[src/rtl/bintree_expand.sv]
// Weight-to-pattern generator: builds an NDATA-bit word with exactly k ones,
// LANES bits per clock, in thermometer or evenly-spread (Bresenham) placement.
//
//   state | meaning
//   IDLE  | ready for a request; out_data holds the previous word
//   BUILD | writing one LANES-bit chunk per cycle, LSB chunk first
//   HOLD  | word complete, out_valid high until the consumer takes it
module bintree_expand #(
  parameter int NDATA = 128,
  parameter int LANES = 8
) (
  input  logic                     clk,
  input  logic                     rst,
  input  logic                     in_valid,
  output logic                     in_ready,
  input  logic [$clog2(NDATA):0]   in_weight,
  input  logic                     in_mode,
  output logic                     out_valid,
  input  logic                     out_ready,
  output logic [NDATA-1:0]         out_data
);

  localparam int NDATA_LOG = $clog2(NDATA);
  localparam logic [NDATA_LOG:0]   NDATA_V  = (NDATA_LOG+1)'(NDATA);
  localparam logic [NDATA_LOG-1:0] LANES_V  = NDATA_LOG'(LANES);
  localparam logic [NDATA_LOG-1:0] LAST_IDX = NDATA_LOG'(NDATA - LANES);

  typedef enum logic [1:0] {IDLE, BUILD, HOLD} state_t;

  state_t                 state_q, state_d;
  logic [NDATA_LOG:0]     k_q;
  logic                   mode_q;
  logic [NDATA_LOG-1:0]   idx_q;
  logic [NDATA_LOG:0]     acc_q, acc_d;
  logic [NDATA_LOG:0]     sum, pos;
  logic [NDATA_LOG:0]     k_sat;
  logic [LANES-1:0]       chunk;
  logic [NDATA-1:0]       out_data_q;
  logic                   accept;

  assign k_sat    = (in_weight > NDATA_V) ? NDATA_V : in_weight;
  assign accept   = in_valid && in_ready;
  assign out_data = out_data_q;

  // acc < NDATA and k <= NDATA, so acc + k always fits in NDATA_LOG+1 bits
  always_comb begin
    acc_d = acc_q;
    chunk = '0;
    sum   = '0;
    pos   = '0;
    for (int j = 0; j < LANES; j++) begin
      pos = {1'b0, idx_q} + (NDATA_LOG+1)'(j);
      if (mode_q) begin
        sum = acc_d + k_q;
        if (sum >= NDATA_V) begin
          chunk[j] = 1'b1;
          acc_d    = sum - NDATA_V;
        end else begin
          acc_d = sum;
        end
      end else begin
        chunk[j] = (pos < k_q);
      end
    end
  end

  always_comb begin
    state_d   = state_q;
    in_ready  = 1'b0;
    out_valid = 1'b0;
    case (state_q)
      IDLE: begin
        in_ready = !rst;
        if (in_valid && !rst) state_d = BUILD;
      end
      BUILD: begin
        if (idx_q == LAST_IDX) state_d = HOLD;
      end
      HOLD: begin
        out_valid = 1'b1;
        if (out_ready) state_d = IDLE;
      end
      default: state_d = IDLE;
    endcase
  end

  always_ff @(posedge clk) begin
    if (rst) begin
      state_q    <= IDLE;
      out_data_q <= '0;
      idx_q      <= '0;
      acc_q      <= '0;
      k_q        <= '0;
      mode_q     <= 1'b0;
    end else begin
      state_q <= state_d;
      case (state_q)
        IDLE: begin
          if (accept) begin
            k_q        <= k_sat;
            mode_q     <= in_mode;
            out_data_q <= '0;
            idx_q      <= '0;
            acc_q      <= '0;
          end
        end
        BUILD: begin
          out_data_q[idx_q +: LANES] <= chunk;
          idx_q                      <= idx_q + LANES_V;
          acc_q                      <= acc_d;
        end
        default: ;
      endcase
    end
  end

endmodule

[config.mk]
export PLATFORM = asap7
export DESIGN_NAME = bintree_expand
export DESIGN_NICKNAME = d
export VERILOG_FILES = /design/src/rtl/bintree_expand.sv
export SDC_FILE = /design/constraint.sdc
export NUM_CORES = 1
export LEC_CHECK = 0
export BUFFER_PORTS_ARGS = -buffer_cell BUFx2_ASAP7_75t_R
export CAP_MARGIN = 20
export CORE_MARGIN = 1
export CORE_UTILIZATION = 50
export CORNER = WC
export CTS_CLUSTER_DIAMETER = 30
export CTS_CLUSTER_SIZE = 28
export DETAILED_ROUTE_END_ITERATION = 7
export PLACE_DENSITY = 0.73
export SYNTH_ARGS = -nofsm -noshare
export SYNTH_HDL_FRONTEND = slang
export SYNTH_SLANG_ARGS = --single-unit
[constraint.sdc]
# times in ps, capacitances in fF
create_clock -name clk -period 2150 [get_ports clk]
set_input_delay 322.5 -clock clk [delete_from_list [all_inputs] [get_ports clk]]
set_output_delay 322.5 -clock clk [all_outputs]
set_load 3 [all_outputs]
==> impl_metrics.ini, run 1 <==
[status]
outcome = finished, final reports clean

[global_route]
use_m4_pct = 4.09
grt_util_m2_pct = 25.5
grt-busiest-layer = M2
track_usage_pct = 10.6
grt_pass1_vias = 7830
grt_pass1_wl_um = 4160
grt_overflow = 0
grt_max_degree = 42
global_route.usage.m3_pct = 20.2

[setup_path]
r2r_end = out_data[95]$_SDFFE_PP0P_
cp_max_fo = 12
cp_data_arrival_time_ps = 1929
worstSetupStartpoint = k_q[1]$_SDFFE_PP0P_
max_stage_delay_ps = 125
slowest_stage = DFFHQNx1
cp-end-kind = register
required_ps = 2246
rrSetupSlack_ps = 316
reg2regPathDepth = 38
crit_type = reg2reg
r2r_start = k_q[1]$_SDFFE_PP0P_
cp-start-kind = register

[synth]
synth_area_sq_um = 122
yosysSeqAreaShare_pct = 36.1
ys_top_cells_by_count = INVx1, DFFHQNx1, OR3x1, BUFx2, AND3x1
synth_top_area_cell = DFFHQNx1
syn_nets = 1066
synth.most_common_cell = INVx1
synth_ff_type = DFFHQNx1
syn_area_per_cell_sq_um = 0.120
syn_inst = 1016
netlist.area_leader.share_pct = 36.1
ys_warn_count = 1
ys_ff_latch = 151
ys_types = 40
async_flop_share_pct = 0
synthTopCellsByArea = DFFHQNx1, INVx1, OR3x1

[hold_path]
min_to = acc_q[0]$_SDFFE_PP0P_
hold_class = reg2reg
hold_depth = 1
worstHoldStart = acc_q[0]$_SDFFE_PP0P_

[cts]
post-cts-setup-buffers = 0
cts_root_buf = BUFx4
cts-resized-gates = 0
cts_tree = built
clockBufferDepth = 2
postCtsHoldBufs = 0
numCtsBuffers = 17
cts_max_level = 4
worstSkewPairLatency_ps = 129
cts.sinks = 151
clk_pin_slew_worst_paths_ps = 26

[finish]
final_cells = 1198
drive_gt1_share_pct = 32.2
diodes = 0
final_nets = 1121
final_area_sq_um = 134
syn2layout_area_growth_pct = 10.1

[power]
power.internal_uw = 116
vdd_drop_max_mv = 0.539
sw_frac_of_total_pct = 27.7
p_leak_uw = 1.88
p_switching_uw = 45.1
comb_power_share_pct = 14.7
pwr-share-clk_pct = 43.5
power.density_nw_per_um2 = 1210
p_seq_share_pct = 41.7

[timing]
max_slew_margin_pct = 19.7
tightestPinTransition_ps = 257
fin_crit_sh_pct = 85.3
fin_worst_skew_ps = 12.1
setup_viol = 0
fmax_ghz = 0.545
slew_violations = 0
finalHoldViolCount = 0
finalCriticalPeriod_ps = 1834
rsz0062_at_grt = false
tns_ps = 0

[floorplan]
die_y_um = 17.6
fp.dieArea_sq_um = 310
die_x_um = 17.6
initial_utilization_pct = 50.9
fp.coreArea_sq_um = 239
pin_count = 143
std_cell_rows = 57

[routing]
vias = 8910
wire_per_inst_um = 2.28
wirelength_um = 2740
post_drt_via_cell_ratio = 7.44
ant_nets = 0
drc = 0
dr.first_iter.drc_count = 321
first_pass_iters = 4

[placement]
placedCellCount = 1166
io_buffers = 142
gp_congestion = 0.589
dp_hpwl_um = 1970
place_area_sq_um = 127

[job]
drv_cap = 0
-- how the worst max path moves through the flow --
stage | slack, ps | endpoint
after floorplan | 394 | out_data[23]$_SDFFE_PP0P_
after global placement | 366 | out_data[87]$_SDFFE_PP0P_
after detailed placement | 330 | out_data[111]$_SDFFE_PP0P_
after CTS | 313 | out_data[55]$_SDFFE_PP0P_
after global routing | 242 | out_data[55]$_SDFFE_PP0P_
final | 316 | out_data[95]$_SDFFE_PP0P_
-- per-layer routing --
metal	routed length [um]	up-vias
M6	0	0
M1	-	3325
M2	974	4763
M3	1270	720
M4	402	102
M5	85	0
M7	0	-
-- per-stage QoR --
step                      power, uW  utilization (%)  hold slack, ps  setup WS (ps)
final                           163             56.1            92.7            316
after global routing            166             56.1            96.4            242
after CTS                       163             56.1            93.5            313
after detailed placement       94.1             53.1            91.7            330
after global placement         94.0             53.1            92.6            366
after floorplan                92.4                -            87.5            394
-- registers in the layout, indices dropped and copies added (netlist names) --
signal and flops:
mode_q 1, k_q 8, state_q 2, idx_q 4, out_data 128, acc_q 8
-- logic make-up (layout without fill, tap and decap cells) --
kind of cell,Yosys count,after routing,synth area share (%)
simple gates,265,265,19.3
flops,151,151,36.1
xor+xnor,19,19,2.50
compound gates,214,214,20.1
fa+ha+maj,44,44,6.95
buf+inv,323,391,15.1
-- worst max-delay path, delay by kind of cell (launching register included) --
kind            cells  cell delay (ps)
simple gates        3              156
xor+xnor            1               63
flops               1              125
buf+inv            13              387
compound gates      8              300
fa+ha+maj          13              769
-- area by class of cell --
| class | count | area (sq um) |
|---|---|---|
| repair buffers | 150 | 10.9 |
| inverters | 209 | 9.29 |
| multi-input cells | 542 | 59.5 |
| flip-flops and latches | 151 | 44.0 |
| clock inverters | 9 | 2.06 |
| fillers | 1293 | 105 |
| well taps | 114 | 3.32 |
| clock buffers | 23 | 5.07 |
-- power groups by stage --
stage | registers, uW | logic (uW) | clock network (uW)
2_1_floorplan | 69.6 | 22.9 | 0
3_3_place_gp | 70.2 | 23.8 | 0
3_5_place_dp | 70.3 | 23.9 | 0
4_1_cts | 68.0 | 23.9 | 70.9
5_1_grt | 68.0 | 25.1 | 72.9
6_report | 67.9 | 24.0 | 70.9
-- cell usage in the layout, fill, tap and decap left out, types with 2 or more instances in the layout --
cell type     synthesis  layout
INVx1               204     204
DFFHQNx1            151     150
BUFx2                85     150
OR3x1                87      87
AND3x1               63      63
AND2x2               56      56
AO32x1               53      53
OA21x2               47      47
FAx1                 37      37
AOI21x1              31      31
NAND2x1              25      25
AO21x1               25      25
OAI21x1              19      19
BUFx10                0      17
NOR2x1               15      15
XNOR2x2              12      12
AO21x2               10      10
MAJx2                 7       7
XOR2x2                7       7
OA211x2               6       6
OR2x2                 5       5
OR4x1                 5       5
OR5x1                 4       4
AOI22x1               4       4
AND4x1                4       4
AO33x2                4       4
OAI22x1               4       4
INVx2                 3       3
AOI211x1              3       3
CKINVDCx5p33          0       3
BUFx24                0       3
INVx6                 0       3
OA222x2               2       2
Note: power is estimated with default switching activity, not from simulation.
==> inputs of run 2 (changes only) <==
Settings changed: PLACE_DENSITY 0.73 to 0.76.
Clock period 2150 ps to 1480 ps, I/O delays scaled along.
==> run 2 against run 1 <==
The run now ends with negative setup slack unresolved. Register-to-register slack got worse by 520 ps. Global-route usage rose by 0.25 points. Critical path depth rose by 1. Fmax rose by 8.9%. Sequential share of layout area fell by 0.55 points. Utilization rose by 0.95 points. Clock-buffer cell count fell by 3. Via count rose by 3.3%. Cell area rose by 1.7%. Largest power group is now sequential cells.
==> impl_metrics.ini, run 2 (same netlist as run 1, synthesis figures left out) <==
[cts]
cts_max_level = 4
postCtsHoldBufs = 0
clockBufferDepth = 2
numCtsBuffers = 17
cts.sinks = 151
cts_root_buf = BUFx4
clk_pin_slew_worst_paths_ps = 26
worstSkewPairLatency_ps = 126
cts_tree = built

[routing]
drc = 0
first_pass_iters = 4
ant_nets = 0
wire_per_inst_um = 2.28
vias = 9203
dr.first_iter.drc_count = 229
wirelength_um = 2810
post_drt_via_cell_ratio = 7.45

[timing]
finalCriticalPeriod_ps = 1684
tns_ps = -3431
tightestPinTransition_ps = 256
hold_ws_ps = 93.6
layout_setup_ws_ps = -204
finalHoldViolCount = 0
setup_viol = 29
fin_worst_skew_ps = 8.46
max_slew_margin_pct = 20.0
fin_crit_sh_pct = 114
slew_violations = 0
fmax_ghz = 0.594
rsz0062_at_grt = true

[setup_path]
required_ps = 1576
path_depth = 39
slowest_stage = DFFHQNx1
rrSetupSlack_ps = -204
crit_type = reg2reg
reg2regPathDepth = 39
cpMostUsedCell = FAx1
path_delay_family = adder cells
cp_data_arrival_time_ps = 1780
cp_max_fo = 6
cp-end-kind = register
cp-start-kind = register
r2r_start = acc_q[0]$_SDFFE_PP0P_
worstSetupStartpoint = acc_q[0]$_SDFFE_PP0P_
cp.buffers_inverters = 13
max_stage_delay_ps = 82
endpoint = out_data[55]$_SDFFE_PP0P_
r2r_end = out_data[55]$_SDFFE_PP0P_

[power]
vdd_drop_max_mv = 0.805
p_leak_uw = 1.95
comb_power_share_pct = 16.2
sw_frac_of_total_pct = 28.7
p_total_uw = 228
pwr-share-clk_pct = 40.8
power.density_nw_per_um2 = 1670
p_switching_uw = 65.5
power.internal_uw = 160
p_seq_share_pct = 43.0

[placement]
place_area_sq_um = 130
gp_congestion = 0.576
io_buffers = 142
dp_hpwl_um = 2020

[finish]
final_common_cell = INVx1
diodes = 0
final_area_sq_um = 137
drive_gt1_share_pct = 34.7
largest_reg_flops = 128
fillers = 1277
final_nets = 1159
syn2layout_area_growth_pct = 12.0
layout_common_cells = INVx1, BUFx2, DFFHQNx1

[floorplan]
initial_utilization_pct = 50.9
fp.coreArea_sq_um = 239
die_y_um = 17.6
fp.dieArea_sq_um = 310
pin_count = 143
std_cell_rows = 57
die_x_um = 17.6

[global_route]
track_usage_pct = 10.9
grt_overflow = 0
grt_max_degree = 42
grt_pass1_vias = 8182
grt_pass1_wl_um = 4250

[status]
violations = negative setup slack
outcome = complete, but fails checks

[job]
drv_cap = 0

[hold_path]
hold_class = reg2reg
run 2: what timing repair did:
action                     in CTS  in global routing
setup endpoints to repair      32                 38
pin swaps                       3                  6
gates cloned                    1                  0
gates resized for setup         2                  1
setup buffers                   0                  0
run 2: cell type report:
type | count | area [sq um] | share of cell area [%]
tap | 114 | 3.32 | 2.43
clock inverter | 11 | 2.00 | 1.46
timing repair buffer | 187 | 13.8 | 10.1
clock buffer | 20 | 4.21 | 3.09
multi-input combinational | 543 | 59.9 | 43.8
sequential | 151 | 44.0 | 32.3
inverter | 209 | 9.35 | 6.84
run 2: worst min path at each step:
| stage | from | endpoint | slack [ps] | cells past startpoint |
|---|---|---|---|---|
| detailed placement | out_data[104]$_SDFFE_PP0P_ | out_data[104]$_SDFFE_PP0P_ | 94 | 2 |
| finish | out_data[104]$_SDFFE_PP0P_ | out_data[104]$_SDFFE_PP0P_ | 94 | 2 |
| global route | out_data[72]$_SDFFE_PP0P_ | out_data[72]$_SDFFE_PP0P_ | 97 | 2 |
| floorplan | acc_q[0]$_SDFFE_PP0P_ | acc_q[0]$_SDFFE_PP0P_ | 87 | 1 |
| global placement | out_data[24]$_SDFFE_PP0P_ | out_data[24]$_SDFFE_PP0P_ | 93 | 2 |
| CTS | out_data[88]$_SDFFE_PP0P_ | out_data[88]$_SDFFE_PP0P_ | 94 | 2 |
run 2: per-layer routing:
layer  GRT usage [%]  wire [um]  share of wire, %
M7                 0          0                 0
M6                 0          0                 0
M5              2.55         88               3.1
M3              21.7       1360                48
M4              3.67        383                14
M2              25.1        983                35
run 2: through the flow:
step	setup slack, ps	util (%)	cells
after detailed placement	-218	54.3	1203
after global placement	-174	54.3	1203
after floorplan	-230	-	1016
after global routing	-269	57.0	1235
final	-204	57.0	1235
after CTS	-204	57.0	1235
run 2: power groups by stage:
| stage | logic, uW | registers [uW] | clock network (uW) |
|---|---|---|---|
| 3_3_place_gp | 35.9 | 101 | 0 |
| 5_1_grt | 38.5 | 97.9 | 96.2 |
| 4_1_cts | 36.7 | 97.9 | 93.1 |
| 3_5_place_dp | 36.2 | 101 | 0 |
| 6_report | 37.0 | 97.9 | 92.9 |
| 2_1_floorplan | 32.8 | 101 | 0 |
run 2: worst min-delay path, cell delays in order, from the launching register on:
cell and delay, ps:
DFFHQNx1 77, OR3x1 28, OAI21x1 11
==> inputs of run 3 (changes only) <==
Settings changed: ABC_AREA set to 1, PLACE_DENSITY 0.76 to 0.75.
==> run 3 against run 2 <==
The flow finishes with violations (max-slew violations, negative setup slack). Die area rose by 9.4%. Worst setup slack improved by 51 ps. Utilization rose by 1.4 points. Cell area rose by 13%. Clock-buffer cell count rose by 1. Sequential share of layout area fell by 3.8 points. Power rose by 3.5%. Register-to-register slack improved by 51 ps. Critical path type unchanged. Largest power group unchanged.
==> impl_metrics.ini, run 3 <==
[timing]
tightestPinTransition_ps = 328
setup_viol = 32
finalCriticalPeriod_ps = 1633
rsz0062_at_grt = true
slew_violations = 14
finalHoldViolCount = 0
layout_setup_ws_ps = -153
fmax_ghz = 0.612
fin_crit_sh_pct = 110
max_slew_margin_pct = -2.36
fin_worst_skew_ps = 8.88

[status]
outcome = complete, but fails checks
violations = max-slew violations, negative setup slack

[synth]
ys_top_cells_by_count = INVx1, DFFHQNx1, AOI21x1, OR3x1, NAND3x1
ys_ff_latch = 151
syn_nets = 1121
synth_top_area_cell = DFFHQNx1
ys_warn_count = 1
synthTopCellsByArea = DFFHQNx1, AOI21x1, NAND3x1
yosysSeqAreaShare_pct = 32.7
ys_types = 33
netlist.area_leader.share_pct = 32.7
async_flop_share_pct = 0
synth_area_sq_um = 135
syn_area_per_cell_sq_um = 0.126
syn_inst = 1071
synth.most_common_cell = INVx1
synth_ff_type = DFFHQNx1

[finish]
final_area_sq_um = 155
register_area_sq_um = 44.0
drive_gt1_share_pct = 28.2
final_common_cell = BUFx2
layout_common_cells = BUFx2, INVx1, DFFHQNx1
multiInputGateArea_sq_um = 75.8
diodes = 0
syn2layout_area_growth_pct = 14.8
largest_reg_flops = 128
fillers = 1371
final_nets = 1261

[routing]
ant_nets = 0
wirelength_um = 2780
m2_length_um = 1060
drc = 0
dr.max_layer_used = M5
vias = 9591
first_pass_iters = 4
wire_per_inst_um = 2.07
dr.first_iter.drc_count = 232
wl_m4_um = 255
post_drt_via_cell_ratio = 7.14
wl_m3_um = 1400

[power]
p_leak_uw = 2.11
power.internal_uw = 160
pwr-share-clk_pct = 40.5
sw_frac_of_total_pct = 31.2
power.density_nw_per_um2 = 1520
p_seq_share_pct = 41.5
vdd_drop_max_mv = 0.974
comb_power_share_pct = 17.9
p_switching_uw = 73.6

[cts]
numCtsBuffers = 17
cts_tree = built
postCtsHoldBufs = 0
clk_pin_slew_worst_paths_ps = 26
cts_max_level = 4
worstSkewPairLatency_ps = 127
clockBufferDepth = 2
cts.sinks = 151
cts_root_buf = BUFx4

[global_route]
grt_overflow = 0
grt_pass1_vias = 8643
grt_max_degree = 104
grt_pass1_wl_um = 4420
track_usage_pct = 9.88

[setup_path]
rrSetupSlack_ps = -153
reg2regPathDepth = 36
cp-end-kind = register
required_ps = 1572
r2r_end = out_data[23]$_SDFFE_PP0P_
max_stage_delay_ps = 85
cp_data_arrival_time_ps = 1725
slowest_stage = DFFHQNx1
cp_max_fo = 6
r2r_start = acc_q[0]$_SDFFE_PP0P_
cpMostUsedCell = FAx1
crit_type = reg2reg
cp-start-kind = register

[floorplan]
initial_utilization_pct = 50.9
fp.coreArea_sq_um = 265
std_cell_rows = 60
fp.dieArea_sq_um = 339
die_y_um = 18.4
pin_count = 143
die_x_um = 18.4

[placement]
io_buffers = 142
dp_hpwl_um = 1960
dp_worst_setup_slack_ps = -140
place_area_sq_um = 146
gp_congestion = 0.567

[job]
drv_cap = 0

[hold_path]
worstHoldStart = out_data[14]$_SDFFE_PP0P_
hold_depth = 2
min_to = out_data[14]$_SDFFE_PP0P_
hold_class = reg2reg
run 3: what timing repair did:
action                                  4_1_cts  5_1_grt
setup buffers                                 3        3
pin swaps                                    14        6
gates cloned                                  1        0
endpoints found under the setup margin       34       34
resized for setup                             9        8
run 3: critical path, delay by kind of cell, from the launching register on:
kind	cells	cell delay (ps)
fa+ha+maj	13	758
buf+inv	11	316
compound gates	9	316
flops	1	85
xor+xnor	1	64
simple gates	2	54
run 3: layout make-up:
cell class,count,share of cell area (%)
clock buffer,21,2.86
clock inverter,11,1.55
inverter,190,5.50
multi-input combinational,646,48.9
sequential,151,28.5
tap,120,2.26
timing repair buffer,205,10.4
run 3: kinds of logic after synthesis:
logic type | after synthesis | share of synthesized area (%)
AO/OA/AOI/OAI | 233 | 19.5
XOR/XNOR | 10 | 1.19
adder cells (fa/ha/maj) | 39 | 5.80
buffers and inverters | 274 | 12.2
flip-flops | 151 | 32.7
AND/OR/NAND/NOR | 364 | 28.7
run 3: per-stage QoR:
stage / power [uW] / hold WS, ps / setup TNS [ps] / util [%] / instances
5_1_grt: 241 / 101 / -5750 / 58.4 / 1344
4_1_cts: 236 / 98.2 / -2932 / 58.1 / 1342
3_3_place_gp: 142 / 98.0 / -1935 / 55.2 / 1306
3_5_place_dp: 142 / 98.2 / -2773 / 55.2 / 1306
2_1_floorplan: 140 / 95.7 / -2828 / - / 1071
6_report: 236 / 98.2 / -2938 / 58.4 / 1344
run 3: worst max-delay path by stage:
| stage | endpoint | cells after the start | start | slack (ps) |
|---|---|---|---|---|
| floorplan | out_data[31]$_SDFFE_PP0P_ | 36 | k_q[1]$_SDFFE_PP0P_ | -164 |
| global placement | out_data[103]$_SDFFE_PP0P_ | 35 | acc_q[0]$_SDFFE_PP0P_ | -114 |
| detailed placement | out_data[103]$_SDFFE_PP0P_ | 35 | acc_q[0]$_SDFFE_PP0P_ | -140 |
| CTS | out_data[87]$_SDFFE_PP0P_ | 37 | acc_q[0]$_SDFFE_PP0P_ | -150 |
| global route | out_data[71]$_SDFFE_PP0P_ | 36 | acc_q[0]$_SDFFE_PP0P_ | -236 |
| finish | out_data[23]$_SDFFE_PP0P_ | 36 | acc_q[0]$_SDFFE_PP0P_ | -153 |
run 3: layer usage:
metal / up-vias / GRT usage, %
M6: 0 / 0
M4: 88 / 2.28
M5: 0 / 2.13
M2: 5317 / 23.8
M7: - / 0
M1: 3634 / -
M3: 552 / 20.0
run 3: power by group through the flow:
| stage | clock network, uW | registers (uW) | logic (uW) |
|---|---|---|---|
| 2_1_floorplan | 0 | 101 | 39.1 |
| 3_3_place_gp | 0 | 101 | 40.6 |
| 4_1_cts | 96.1 | 97.9 | 41.8 |
| 5_1_grt | 99.3 | 97.9 | 43.8 |
| 3_5_place_dp | 0 | 101 | 40.7 |
| 6_report | 95.6 | 97.9 | 42.2 |
